File: config.mk
export PLATFORM = asap7
export DESIGN_NAME = led_bank_ctrl
export DESIGN_NICKNAME = d
export VERILOG_FILES = /design/src/rtl/led_bank_ctrl.sv
export SDC_FILE = /design/constraint.sdc
export NUM_CORES = 1
export LEC_CHECK = 0
export BUFFER_PORTS_ARGS = -buffer_cell BUFx2_ASAP7_75t_R
export CAP_MARGIN = 0
export CORE_MARGIN = 0.75
export CORE_UTILIZATION = 55
export CORNER = TC
export DETAILED_ROUTE_END_ITERATION = 6
export GPL_ROUTABILITY_DRIVEN = 0
export PLACE_DENSITY = 0.74
export SLEW_MARGIN = 20
export SYNTH_ARGS = -nofsm -noshare
export SYNTH_HDL_FRONTEND = slang
export SYNTH_SLANG_ARGS = --single-unit
File: constraint.sdc
# times in ps, capacitances in fF
create_clock -name clk -period 1620 [get_ports clk]
set_clock_uncertainty 15 [all_clocks]
set_input_delay 243 -clock clk [delete_from_list [all_inputs] [get_ports clk]]
set_output_delay 243 -clock clk [all_outputs]
set_load 1 [all_outputs]
File: src/rtl/led_bank_ctrl.sv
// Two-bank LED controller: per-channel off/on/blink/PWM modes, valid/ready config port, broadcast sweep.
// Optional LED_READBACK_EN adds a registered configuration readback port (rd_addr/rd_data).
module led_bank_ctrl #(
  parameter int unsigned LEDR_W       = 10,
  parameter int unsigned LEDG_W       = 10,
  parameter int unsigned PWM_W        = 8,
  parameter int unsigned TICK_DIV     = 500,
  parameter int unsigned BLINK_FRAMES = 64,
  parameter int unsigned ADDR_W       = 5
) (
  input  logic                clk,
  input  logic                rst,
  input  logic                cfg_valid,
  output logic                cfg_ready,
  input  logic [ADDR_W-1:0]   cfg_addr,
  input  logic [PWM_W+1:0]    cfg_data,
`ifdef LED_READBACK_EN
  input  logic [ADDR_W-1:0]   rd_addr,
  output logic [PWM_W+1:0]    rd_data,
`endif
  output logic [LEDR_W-1:0]   LEDR,
  output logic [LEDG_W-1:0]   LEDG
);

  localparam int unsigned NCH    = LEDR_W + LEDG_W;
  localparam int unsigned CW     = PWM_W + 2;
  localparam int unsigned PH_MAX = (2 ** PWM_W) - 2;
  localparam int unsigned TW     = (TICK_DIV > 1) ? $clog2(TICK_DIV) : 1;
  localparam int unsigned BW     = (BLINK_FRAMES > 1) ? $clog2(BLINK_FRAMES) : 1;
  localparam int unsigned IW     = (NCH > 1) ? $clog2(NCH) : 1;

  typedef enum logic [1:0] {MODE_OFF, MODE_ON, MODE_BLINK, MODE_PWM} mode_t;
  typedef enum logic {ST_IDLE, ST_SWEEP} state_t;

  state_t            state_q, state_d;
  logic [IW-1:0]     idx_q, idx_d;
  logic              ready_q, ready_d;
  logic [CW-1:0]     bdata_q, bdata_d;
  logic              pend_q, pend_d;
  logic [IW-1:0]     paddr_q, paddr_d;
  logic [CW-1:0]     pdata_q, pdata_d;
  logic [CW-1:0]     cfg_q [NCH];
  logic [CW-1:0]     cfg_d [NCH];
  logic [TW-1:0]     tick_q, tick_d;
  logic [PWM_W-1:0]  phase_q, phase_d;
  logic [BW-1:0]     bcnt_q, bcnt_d;
  logic              blink_q, blink_d;
  logic [NCH-1:0]    led_q, led_d;

  logic accept, step, frame_end, blink_wrap;

  // Handshake / sweep FSM; unicast writes are staged one cycle before hitting the channel file.
  always_comb begin
    state_d = state_q;
    idx_d   = idx_q;
    ready_d = ready_q;
    bdata_d = bdata_q;
    pend_d  = 1'b0;
    paddr_d = paddr_q;
    pdata_d = pdata_q;
    accept  = cfg_valid && ready_q;
    case (state_q)
      ST_IDLE: begin
        if (accept) begin
          if (cfg_addr == '1) begin
            state_d = ST_SWEEP;
            ready_d = 1'b0;
            idx_d   = '0;
            bdata_d = cfg_data;
          end else if (cfg_addr < ADDR_W'(NCH)) begin
            pend_d  = 1'b1;
            paddr_d = IW'(cfg_addr);
            pdata_d = cfg_data;
          end
        end
      end
      ST_SWEEP: begin
        if (idx_q == IW'(NCH - 1)) begin
          state_d = ST_IDLE;
          ready_d = 1'b1;
          idx_d   = '0;
        end else begin
          idx_d = idx_q + 1'b1;
        end
      end
      default: begin
        state_d = ST_IDLE;
        ready_d = 1'b1;
        idx_d   = '0;
      end
    endcase
  end

  // A staged unicast and a sweep write can never coincide: both start from an IDLE accept.
  always_comb begin
    cfg_d = cfg_q;
    if (pend_q) begin
      cfg_d[paddr_q] = pdata_q;
    end else if (state_q == ST_SWEEP) begin
      cfg_d[idx_q] = bdata_q;
    end
  end

  always_comb begin
    step       = (tick_q == TW'(TICK_DIV - 1));
    tick_d     = step ? '0 : tick_q + 1'b1;
    frame_end  = step && (phase_q == PWM_W'(PH_MAX));
    phase_d    = phase_q;
    if (step) phase_d = frame_end ? '0 : phase_q + 1'b1;
    blink_wrap = frame_end && (bcnt_q == BW'(BLINK_FRAMES - 1));
    bcnt_d     = bcnt_q;
    if (frame_end) bcnt_d = blink_wrap ? '0 : bcnt_q + 1'b1;
    blink_d    = blink_q ^ blink_wrap;
  end

  always_comb begin
    led_d = '0;
    for (int unsigned i = 0; i < NCH; i++) begin
      case (mode_t'(cfg_q[i][CW-1:PWM_W]))
        MODE_OFF:   led_d[i] = 1'b0;
        MODE_ON:    led_d[i] = 1'b1;
        MODE_BLINK: led_d[i] = blink_q;
        MODE_PWM:   led_d[i] = (phase_q < cfg_q[i][PWM_W-1:0]);
        default:    led_d[i] = 1'b0;
      endcase
    end
  end

  always_ff @(posedge clk or posedge rst) begin
    if (rst) begin
      state_q <= ST_IDLE;
      idx_q   <= '0;
      ready_q <= 1'b1;
      bdata_q <= '0;
      pend_q  <= 1'b0;
      paddr_q <= '0;
      pdata_q <= '0;
      for (int unsigned i = 0; i < NCH; i++) cfg_q[i] <= '0;
      tick_q  <= '0;
      phase_q <= '0;
      bcnt_q  <= '0;
      blink_q <= 1'b0;
      led_q   <= '0;
    end else begin
      state_q <= state_d;
      idx_q   <= idx_d;
      ready_q <= ready_d;
      bdata_q <= bdata_d;
      pend_q  <= pend_d;
      paddr_q <= paddr_d;
      pdata_q <= pdata_d;
      cfg_q   <= cfg_d;
      tick_q  <= tick_d;
      phase_q <= phase_d;
      bcnt_q  <= bcnt_d;
      blink_q <= blink_d;
      led_q   <= led_d;
    end
  end

  assign cfg_ready = ready_q;
  assign LEDR      = led_q[LEDR_W-1:0];
  assign LEDG      = led_q[NCH-1:LEDR_W];

`ifdef LED_READBACK_EN
  logic [CW-1:0] rd_q, rd_d;

  // Reads the current file, so a same-cycle write to the same channel returns the old value.
  always_comb begin
    rd_d = '0;
    if (rd_addr < ADDR_W'(NCH)) rd_d = cfg_q[IW'(rd_addr)];
  end

  always_ff @(posedge clk or posedge rst) begin
    if (rst) rd_q <= '0;
    else     rd_q <= rd_d;
  end

  assign rd_data = rd_q;
`endif

endmodule
## After elaboration in Yosys (flattened, before gate mapping)

Index checks and enable logic that the tools add are counted.

| operators by class | value |
|---|---|
| add/sub/neg operators | 4 |
| $lt $le $gt $ge | 25 |
| equality and inequality tests | 68 |
| muxes and demuxes | 47 |
| bitwise gates (word level) | 5 |
| reductions and logical operators | 30 |

Operator list:

| cell | number |
|---|---|
| 200-bit bitwise mux | 2 |
| 200-bit 2-to-1 mux | 2 |
| 8-bit less-than comparator | 20 |
| 10-bit demux with 5-bit select | 2 |
| 2-bit equality test (second input constant) | 40 |
| 1-bit one-hot mux with 4 select lines | 20 |
| 2-bit by 1-bit equality test with 1-bit output (second input constant) | 20 |
| 2-bit logical NOT | 20 |
| 10-bit 2-to-1 mux | 2 |
| 5-bit 2-to-1 mux | 3 |
| 6-bit greater-or-equal comparator (second input constant) | 2 |
| 6-bit by 1-bit less-than comparator with 1-bit output (second input constant) | 2 |
| 5-bit NOT with 6-bit output | 2 |
| 5-bit equality test (second input constant) | 2 |
| 1-bit 2-to-1 mux | 10 |
| 5-bit one-hot mux with 2 select lines | 1 |
| 9-bit by 1-bit adder with 9-bit output (second input constant) | 1 |
| 9-bit equality test (second input constant) | 1 |
| 9-bit 2-to-1 mux | 1 |
| 8-bit by 1-bit adder with 8-bit output (second input constant) | 1 |
| 8-bit equality test (second input constant) | 1 |
| 8-bit 2-to-1 mux | 1 |
| 6-bit by 1-bit adder with 6-bit output (second input constant) | 1 |
| 6-bit equality test (second input constant) | 1 |
| other kinds (13) | 21 |

| storage, ports and cells | value |
|---|---|
| register bits | 277 |
| input port bits | 18 |
| logic and storage cells | 211 |

## Longest topological paths before layout

Gate-level depths: netlist (run 1).

| logic depth | value |
|---|---|
| word-level depth | 8 |
| gate-level depth with buffers | 9 |
| gate-level depth less buffers | 6 |

## Least setup slack after synthesis (run 1)

No wires, ideal clock.

| timing path | value |
|---|---|
| path type | in2reg |
| start point | input port cfg_addr[2] |
| end point | register pdata_q[0] |
| setup time | 18.8 ps |
| arrival | 404.6 ps |
| setup slack | 1181.6 ps |
| stages | 6 |
| cell sequence | OA21x2 > OR4x1 > BUFx2 > BUFx2 > NAND2x1 > OA21x2 |

| on the way | value |
|---|---|
| word-level cells in the longest chain between the ends | 3 |

RTL lines:

| element | RTL line | text |
|---|---|---|
| start: declaration | 15 | `input logic [ADDR_W-1:0] cfg_addr,` |
| parallel branches: the longest is 2 deep, another holds 5-bit less-than comparator | n/a |  |
| 4-bit AND reduction (no line) * | n/a |  |
| end signal: assignment | 151 | `pdata_q <= pdata_d;` |
| end: declaration | 41 | `logic [CW-1:0] pdata_q, pdata_d;` |

Mark *: on every way between the ends.
A chain may end at the register's enable or synchronous reset.

## Worst setup path after layout (run 1)

| timing path | value |
|---|---|
| start point | register phase_q[4] |
| end point | register led_q[3] |

| on the way | value |
|---|---|
| word-level cells in the longest chain between the ends | 2 |

RTL lines:

| element | RTL line | text |
|---|---|---|
| start: declaration | 45 | `logic [PWM_W-1:0] phase_q, phase_d;` |
| start signal: assignment | 154 | `phase_q <= phase_d;` |
| 8-bit less-than comparator | 123 | `MODE_PWM: led_d[i] = (phase_q < cfg_q[i][PWM_W-1:0]);` |
| 1-bit one-hot mux with 4 select lines | 119 | `case (mode_t'(cfg_q[i][CW-1:PWM_W]))` |
| via led_d[3] | 48 | `logic [NCH-1:0] led_q, led_d;` |
| end signal: assignment | 157 | `led_q <= led_d;` |
| end: declaration | 48 |  |

The timed path passes the listed nets, and every way through them passes these cells.

==> impl_metrics.toml, run 1 <==
[synthesis]
syn_inst = 1719
synth_area_leaders = "DFFASRHQNx1 (42%), BUFx2 (4.0%), OAI22x1 (3.9%)"
synth.ff_latch_count = 277
yosys_most_used_dff = "DFFASRHQNx1"
netlist_top_cells_count = "DFFASRHQNx1 (277), INVx1 (223), BUFx2 (138)"
synth_top_area_cell = "DFFASRHQNx1"
netlist_area_sq_um = 249
yosys_warnings = 1
synth-seq-area-share_pct = 42.1
async_flop_share_pct = 100
synth_most_common_cell = "DFFASRHQNx1"
synth.top_cell.area_share_pct = 42.1
synth_area_per_cell_sq_um = 0.145
ys_types = 37

[status]
outcome = "finished, final reports clean"

[finish]
drive_gt1_share_pct = 27.7
fillers = 2301
stdcell_count = 2091
syn2layout_area_growth_pct = 6.81
fin_util_pct = 59.4
antenna_cells = 0
finalNetCount = 1942

[floorplan]
initial_core_util_pct = 55.6
io-pin-count = 39
core_area_sq_um = 448
rows = 78
dieArea_sq_um = 519
die_y_um = 22.8
chipWidth_um = 22.8

[critical_path]
cp-end-kind = "flip-flop"
slowest_delay_ps = 149
worstPathCellList = "INVx1, AO22x1, AO22x1, MAJx2, NOR2x1, AO221x1"
cp.required_ps = 1671
setup.worst_path.start_class = "flip-flop"
crit_start = "phase_q[4]$_DFFE_PP0P_"
crit_top_cell = "AO22x1"
cp_max_fo = 26
arrival_ps = 562
r2r_slack_ps = 1110
crit_type = "reg2reg"
slowest_stage = "DFFASRHQNx1"
r2r_start = "phase_q[4]$_DFFE_PP0P_"

[global_route]
grt_pass1_wl_um = 9250
grt_pass1_vias = 15600
grt_use_total_pct = 14.5
grt-ovfl-total = 0
grt_max_degree = 64

[power_and_ir_drop]
leakage_nw = 187
totalPowerFinal_uw = 893
power_density_nw_per_um2 = 3350
ir_worst_vdd_mv = 1.18

[detailed_routing]
wl_um = 6310
dr.pass1.iters = 6
m3_length_um = 3130
vias = 18500
drt_iter0_markers = 756
drc_errors = 0
wl_m2_um = 2120
wl_per_cell_um = 3.02
routed.top_layer = "M6"
ant_nets = 0
viasPerCell = 8.85
wl_m4_um = 950

[timing]
timing.hold.ws_ps = 40.4
period_needed_ps = 510
rsz0062_at_grt = "false"
maxSlewViolCount = 0
finalSetupTns_ps = 0
slew_headroom_pct = 21.5
fmax_mhz = 1960
finalSetupViolations = 0
worst_pin_slew_ps = 251
final.period_utilization_pct = 31.5
hold_violations = 0

[clock_tree]
root_buffer = "BUFx8"
cts_resized = 0
cts_setup_buffers = 0
holdBufCountCts = 0
clock_path_buffers = 3
clk_pin_slew_ps = 16
cts_tree = "built"
cts.sinks = 277
insertion_delay_ps = 90
cts_buffers = 17
cts.htree.levels = 1

[placed_design]
portBuffers = 38
placed_cells = 2059
dpl.hpwl_um = 3980

[hold_path]
min_path_type = "reg2reg"
hold_path.startpoint = "tick_q[0]$_DFF_PP0_"

[flow_run]
drv_cap = 0
==> registers in the layout, indices dropped and copies added (netlist names), 5 cells and up <==
register and flops:
phase_q 8, paddr_q 5, cfg_q 200, pdata_q 10, tick_q 9, idx_q 5, led_q 20, bcnt_q 6
bdata_q 10
==> routing by layer <==
metal | global-route usage, % | vias up
M1 | - | 6251
M2 | 36.3 | 10400
M3 | 29.9 | 1750
M4 | 2.94 | 118
M5 | 1.92 | 4
M6 | 0 | 0
M7 | 0 | -
==> per-stage QoR <==
stage	area, sq um	setup slack, ps
finish	266	1110
global route	266	1111
CTS	266	1096
detailed placement	259	1059
global placement	259	1062
floorplan	261	311
==> final timing paths <==
path	to	depth (start not counted)
min reg2reg	tick_q[0]$_DFF_PP0_	0
min in group asynchronous	led_q[19]$_DFF_PP0_	2
max	led_q[3]$_DFF_PP0_	6
min	tick_q[0]$_DFF_PP0_	0
max reg2reg	led_q[3]$_DFF_PP0_	6
max in group asynchronous	cfg_q[114]$_DFFE_PP0P_	4
==> cell families after synthesis <==
group	count (synthesis)	share of synthesized area, %
AOI/OAI and AO/OA	577	29.1
xor gates and xnor gates	65	4.18
adders and majority gates	42	2.21
buffers and inverters	368	8.23
DFF	277	42.1
other	1	0.0175
and+or+nand+nor	389	14.1
==> area by class of cell <==
cell class	count	area [sq um]	share of cell area (%)
timing repair buffer	55	4.37	1.64
clock buffer	25	6.17	2.32
tap	156	4.55	1.71
sequential	277	105	39.4
inverter	223	9.80	3.68
tie	277	12.1	4.55
multi-input combinational	1073	124	46.5
clock inverter	5	0.539	0.203
==> worst max-delay path: cells and delay by family (launching register included) <==
kind	cells	cell delay (ps)
AO/OA/AOI/OAI	3	121
adder cells (fa/ha/maj)	1	29
buffers and inverters	1	148
AND/OR/NAND/NOR	1	10
flip-flops	1	149
==> where the power goes <==
group | leakage [nW] | switching [mW] | internal, mW | total (mW)
Clock | 10.1 | 0.0754 | 0.0807 | 0.156
Sequential | 44.4 | 0.101 | 0.276 | 0.377
Combinational | 133 | 0.175 | 0.185 | 0.360
==> cell usage in the layout (no fill, tap or decap), types with 22 or more instances in the layout <==
cell,instances
OA21x2,77
OA222x2,33
TIEHIx1,277
OA211x2,45
OR2x2,50
XNOR2x2,33
AND3x1,39
OR3x1,51
XOR2x2,32
OAI22x1,67
DFFASRHQNx1,277
AND2x2,34
BUFx2,41
MAJx2,42
AO222x2,41
NAND2x1,106
AO21x1,105
AO221x1,22
INVx1,222
NOR2x1,69
AO22x1,37
OAI21x1,52
OA22x2,49
Power figures use the tool's default switching activity.
==> run 2, diff against run 1 <==
--- a/config.mk
+++ b/config.mk
@@ -12,7 +12,7 @@
 export CORNER = TC
 export DETAILED_ROUTE_END_ITERATION = 6
 export GPL_ROUTABILITY_DRIVEN = 0
-export PLACE_DENSITY = 0.74
+export PLACE_DENSITY = 0.76
 export SLEW_MARGIN = 20
 export SYNTH_ARGS = -nofsm -noshare
 export SYNTH_HDL_FRONTEND = slang
==> constraint.sdc (replaced) <==
# times in ps, capacitances in fF
create_clock -name clk -period 430 [get_ports clk]
set_clock_uncertainty 15 [all_clocks]
set_input_delay 64.5 -clock clk [delete_from_list [all_inputs] [get_ports clk]]
set_output_delay 64.5 -clock clk [all_outputs]
set_load 1 [all_outputs]
==> run 2 against run 1 <==
Compared with the run above: total power rose to 3.8 times the previous value; die area unchanged; clock power rose to 3.7 times the previous value; final area up 2.4%; sequential share of layout area down 0.94 points; sequential power rose to 3.6 times the previous value; flip-flop and latch count unchanged; non-clock buffer count up 74; largest cell class unchanged; largest power group is now combinational cells; highest routed layer unchanged.
==> impl_metrics.toml, run 2 (synthesized netlist as in run 1, its figures left out) <==
[finish]
reg.largest.list = "cfg_q (200), led_q (20)"
regMostFlops = "cfg_q"
drive_gt1_share_pct = 30.3
fillers = 2214
largest_reg_flops = 200
syn2layout_area_growth_pct = 9.42
final-seq-area_sq_um = 105
fin_util_pct = 60.9
multi_input_area_sq_um = 124
antenna_cells = 0
final_cell_mix = "DFFASRHQNx1 (277), TIEHIx1 (277), INVx1 (222), NAND2x1 (106), AO21x1 (105)"
finalNetCount = 2016

[detailed_routing]
wl_um = 6460
ant_nets = 0
viasPerCell = 8.84
drt_iter0_markers = 745
dr.pass1.iters = 4
vias = 19100
drc_errors = 0
wl_per_cell_um = 2.99

[clock_tree]
cts.sinks = 277
clk_pin_slew_ps = 18
cts_resized = 0
cts.htree.levels = 1
holdBufCountCts = 27
cts_buffers = 17
insertion_delay_ps = 93
cts_tree = "built"
clock_path_buffers = 3
root_buffer = "BUFx8"
cts_setup_buffers = 0

[power_and_ir_drop]
ir_worst_vdd_mv = 5.91
p_int_mw = 2.06
power_density_nw_per_um2 = 12500
p_sw_share_pct = 39.5
p_clk_share_pct = 16.8
power_frac_seq_pct = 39.4
pwr-share-comb_pct = 43.8
switching_power_mw = 1.35
leakage_nw = 197

[hold_path]
min_path_type = "in2reg"

[placed_design]
portBuffers = 38
dpl.hpwl_um = 4280

[global_route]
grt_max_degree = 79
grt-ovfl-total = 0
grt_pass1_vias = 16100
grt_use_total_pct = 14.9
grt_pass1_wl_um = 9520

[critical_path]
arrival_ps = 433
setup.worst_path.start_class = "flip-flop"
slowest_stage = "DFFASRHQNx1"
worstPathCellList = "INVx1, OR3x1, OA21x2, BUFx3, NAND2x1, OA21x2"
cp.required_ps = 480
cp_max_fo = 13
crit_top_cell = "OA21x2"
slowest_delay_ps = 81
cp-end-kind = "flip-flop"
crit_type = "reg2reg"

[floorplan]
initial_core_util_pct = 55.6
dieArea_sq_um = 519
core_area_sq_um = 448
die_y_um = 22.8
chipWidth_um = 22.8
rows = 78
io-pin-count = 39

[timing]
slew_headroom_pct = 36.0
finalSetupTns_ps = 0
period_needed_ps = 383
maxSlewViolCount = 0
hold_violations = 0
fmax_mhz = 2610
final.period_utilization_pct = 89.1
rsz0062_at_grt = "false"
worst_pin_slew_ps = 205
finalSetupViolations = 0

[flow_run]
drv_cap = 0

[status]
outcome = "finished, final reports clean"
run 2: cell count changes in the layout (fill, tap and decap cells not counted), moves of 2 or more:
cell,delta
INVx4,+2
BUFx3,+39
BUFx2,+26
BUFx8,-3
BUFx10,+2
BUFx6f,+4
run 2: layout make-up:
type                       instances  area share, %
multi-input combinational       1073           45.4
tie                              277           4.44
inverter                         223           3.61
sequential                       277           38.5
timing repair buffer             129           3.99
clock buffer                      19           1.99
tap                              156           1.67
clock inverter                    10          0.438
run 2: metal layers:
metal / global-route usage [%] / wire length (um) / vias to the layer above
M1: - / - / 6398
M2: 36.7 / 2020 / 10700
M3: 30.5 / 3200 / 1899
M4: 3.59 / 1070 / 158
M5: 2.21 / 162 / 8
M6: 0 / 6 / 0
M7: 0 / 0 / -
run 2: worst max-delay path: cells and delay by family, from the launching register on:
family	cells	cell delay [ps]
DFF	1	81
buffers and inverters	2	81
AOI/OAI and AO/OA	2	86
and+or+nand+nor	2	88
run 2: final timing paths:
path	depth (start not counted)	start	slack, ps	end
max in group asynchronous	6	rst	215	cfg_q[34]$_DFFE_PP0P_
setup reg to reg	6	paddr_q[1]$_DFFE_PP0P_	47	cfg_q[184]$_DFFE_PP0P_
hold / removal	4	cfg_valid	8	paddr_q[4]$_DFFE_PP0P_
setup / recovery	6	paddr_q[1]$_DFFE_PP0P_	47	cfg_q[184]$_DFFE_PP0P_
hold reg to reg	0	tick_q[0]$_DFF_PP0_	40	tick_q[0]$_DFF_PP0_
min in group asynchronous	5	rst	19	led_q[15]$_DFF_PP0_
run 2: metrics by stage:
stage / std cells / area [sq um] / setup WS, ps / total power, mW / hold WS (ps)
floorplan: 1995 / 261 / 83.9 / 2.58 / 36.0
detailed placement: 2106 / 264 / 64.5 / 2.81 / 38.2
finish: 2164 / 273 / 47.1 / 3.40 / 7.68
global route: 2164 / 273 / 42.9 / 3.49 / 6.29
global placement: 2106 / 264 / 69.3 / 2.79 / 37.7
CTS: 2162 / 273 / 59.5 / 3.38 / 0.691
run 2: power groups by stage:
stage / Clock [mW] / Sequential [mW] / Combinational, mW
after floorplan: 0 / 1.26 / 1.32
after global placement: 0 / 1.34 / 1.45
after detailed placement: 0 / 1.35 / 1.46
after CTS: 0.571 / 1.33 / 1.47
after global routing: 0.594 / 1.35 / 1.54
final: 0.572 / 1.34 / 1.49
==> run 3, diff against run 2 <==
--- a/config.mk
+++ b/config.mk
@@ -13,6 +13,7 @@
 export DETAILED_ROUTE_END_ITERATION = 6
 export GPL_ROUTABILITY_DRIVEN = 0
 export PLACE_DENSITY = 0.76
+export RECOVER_POWER = 100
 export SLEW_MARGIN = 20
 export SYNTH_ARGS = -nofsm -noshare
 export SYNTH_HDL_FRONTEND = slang
==> run 3 against run 2 <==
Compared with the run above: the flow now finishes with violations (slew limit); setup slack got worse by 12 ps; sequential share of layout area rose by 0.12 points; final area fell by 0.30%; register-to-register slack got worse by 12 ps; core utilization fell by 0.18 points; die area did not move; combinational power barely moved; non-clock buffer count did not move; global-route usage did not move; highest routed layer unchanged.
==> impl_metrics.toml, run 3 (synthesized netlist as in run 1, its figures left out) <==
[status]
outcome = "complete, but fails checks"
violations = "slew limit"

[flow_run]
drv_cap = 0

[critical_path]
cp.required_ps = 498
path_buf_inv = 2
r2r_slack_ps = 35
reg2reg_to = "cfg_q[93]$_DFFE_PP0P_"
cp_max_fo = 10
arrival_ps = 463
crit_type = "reg2reg"
cp-end-kind = "flip-flop"
slowest_stage = "DFFASRHQNx1"
ff2ff_path_depth = 6
worstPathCellList = "INVx1, NAND2x1, OR5x1, NAND2x1, OA222x2, INVx1"
critPathTopFamily = "simple AND/OR/NAND/NOR gates"
setup.worst_path.start_class = "flip-flop"
r2r_start = "paddr_q[1]$_DFFE_PP0P_"
slowest_delay_ps = 83

[clock_tree]
root_buffer = "BUFx8"
clock_path_buffers = 3
clk_pin_slew_ps = 18
cts_setup_buffers = 0
cts.htree.levels = 1
holdBufCountCts = 27
cts_buffers = 17
insertion_delay_ps = 95
cts_tree = "built"
cts_resized = 0
cts.sinks = 277

[floorplan]
initial_core_util_pct = 55.6
rows = 78
core_area_sq_um = 448
dieArea_sq_um = 519
die_y_um = 22.8
io-pin-count = 39
chipWidth_um = 22.8

[timing]
rsz0062_at_grt = "false"
period_needed_ps = 395
finalSetupViolations = 0
worst_pin_slew_ps = 409
hold_violations = 0
fmax_mhz = 2530
final.period_utilization_pct = 91.8
finalSetupTns_ps = 0
slew_headroom_pct = -27.8
setup_slack_ps = 35.2
maxSlewViolCount = 79

[power_and_ir_drop]
power_density_nw_per_um2 = 12500
leakage_nw = 195
ir_worst_vdd_mv = 5.90

[global_route]
m3_usage_pct = 30.5
grt_pass1_wl_um = 9520
busiest_layer = "M2"
grt_max_degree = 79
m2_usage_pct = 36.7
use_m4_pct = 3.59
grt-ovfl-total = 0
grt_pass1_vias = 16100
grt_use_total_pct = 14.9

[detailed_routing]
vias = 19100
wl_per_cell_um = 2.99
wl_m2_um = 2020
drt_iter0_markers = 778
viasPerCell = 8.83
wl_m4_um = 1080
drc_errors = 0
m3_length_um = 3200
ant_nets = 0
dr.pass1.iters = 4
wl_um = 6460

[hold_path]
hold-path-endpoint = "paddr_q[4]$_DFFE_PP0P_"
holdPathStages = 4
min_path_type = "in2reg"
hold_path.startpoint = "cfg_valid"

[finish]
regMostFlops = "cfg_q"
antenna_cells = 0
finalNetCount = 2016
syn2layout_area_growth_pct = 9.09
stdcell_count = 2164
drive_gt1_share_pct = 30.2
largest_reg_flops = 200
final_cell_mix = "DFFASRHQNx1 (277), TIEHIx1 (277), INVx1 (222), NAND2x1 (108), AO21x1 (105)"
reg.largest.list = "cfg_q (200), led_q (20)"

[placed_design]
portBuffers = 38
placed_cells = 2106
dpl.hpwl_um = 4280
place_ws_ps = 64.5
==> run 3: changes by cell type in the layout (fill, tap and decap cells not counted), moves of 2 or more <==
cell | previous run | this run
BUFx3 | 54 | 41
NAND2x1 | 106 | 108
BUFx2 | 67 | 85
BUFx6f | 6 | 2
NAND2x2 | 2 | 0
==> run 3: layer usage <==
layer  vias to the layer above  share of wire (%)
M1                        6398                  -
M2                       10600                 31
M3                        1903                 49
M4                         160                 17
M5                          10                2.5
M6                           0              0.062
M7                           -                  0
==> run 3: where the power goes <==
part / total [mW] / switching [mW] / internal, mW
sequential: 1.34 / 0.303 / 1.04
clock: 0.573 / 0.293 / 0.280
combinational: 1.48 / 0.750 / 0.735
total: 3.40 / 1.35 / 2.05
==> run 3: per-stage QoR <==
step	hold WS [ps]	area, sq um	util [%]	power [mW]
5_1_grt	6.29	272	60.7	3.49
3_5_place_dp	38.2	264	58.9	2.81
3_3_place_gp	37.7	264	58.9	2.79
6_report	8.06	272	60.7	3.40
4_1_cts	0.691	273	60.8	3.38
2_1_floorplan	36.0	261	-	2.58
==> run 3: worst reg2reg max path, stage delays in order (launching register included) <==
cell and delay, ps:
DFFASRHQNx1 83, INVx1 47, NAND2x1 45, OR5x1 79, NAND2x1 61, OA222x2 49, INVx1 9
==> run 3: final cells by class <==
class	instances	area (sq um)
Tap cell	156	4.55
Tie cell	277	12.1
Clock buffer	19	5.42
Fill cell	2231	176
Timing Repair Buffer	129	10.3
Sequential cell	277	105
Clock inverter	10	1.20
Inverter	223	9.77
Multi-Input combinational cell	1073	124
==> run 3: worst max path at each step <==
stage / from / to / slack (ps) / depth (start not counted)
3_5_place_dp: tick_q[4]$_DFF_PP0_ / phase_q[6]$_DFFE_PP0P_ / 64 / 6
3_3_place_gp: tick_q[4]$_DFF_PP0_ / phase_q[6]$_DFFE_PP0P_ / 69 / 6
2_1_floorplan: rst / cfg_ready$_DFFE_PP1P_ / 84 / 1
4_1_cts: paddr_q[1]$_DFFE_PP0P_ / cfg_q[184]$_DFFE_PP0P_ / 60 / 6
5_1_grt: paddr_q[1]$_DFFE_PP0P_ / cfg_q[93]$_DFFE_PP0P_ / 25 / 6
6_report: paddr_q[1]$_DFFE_PP0P_ / cfg_q[93]$_DFFE_PP0P_ / 35 / 6
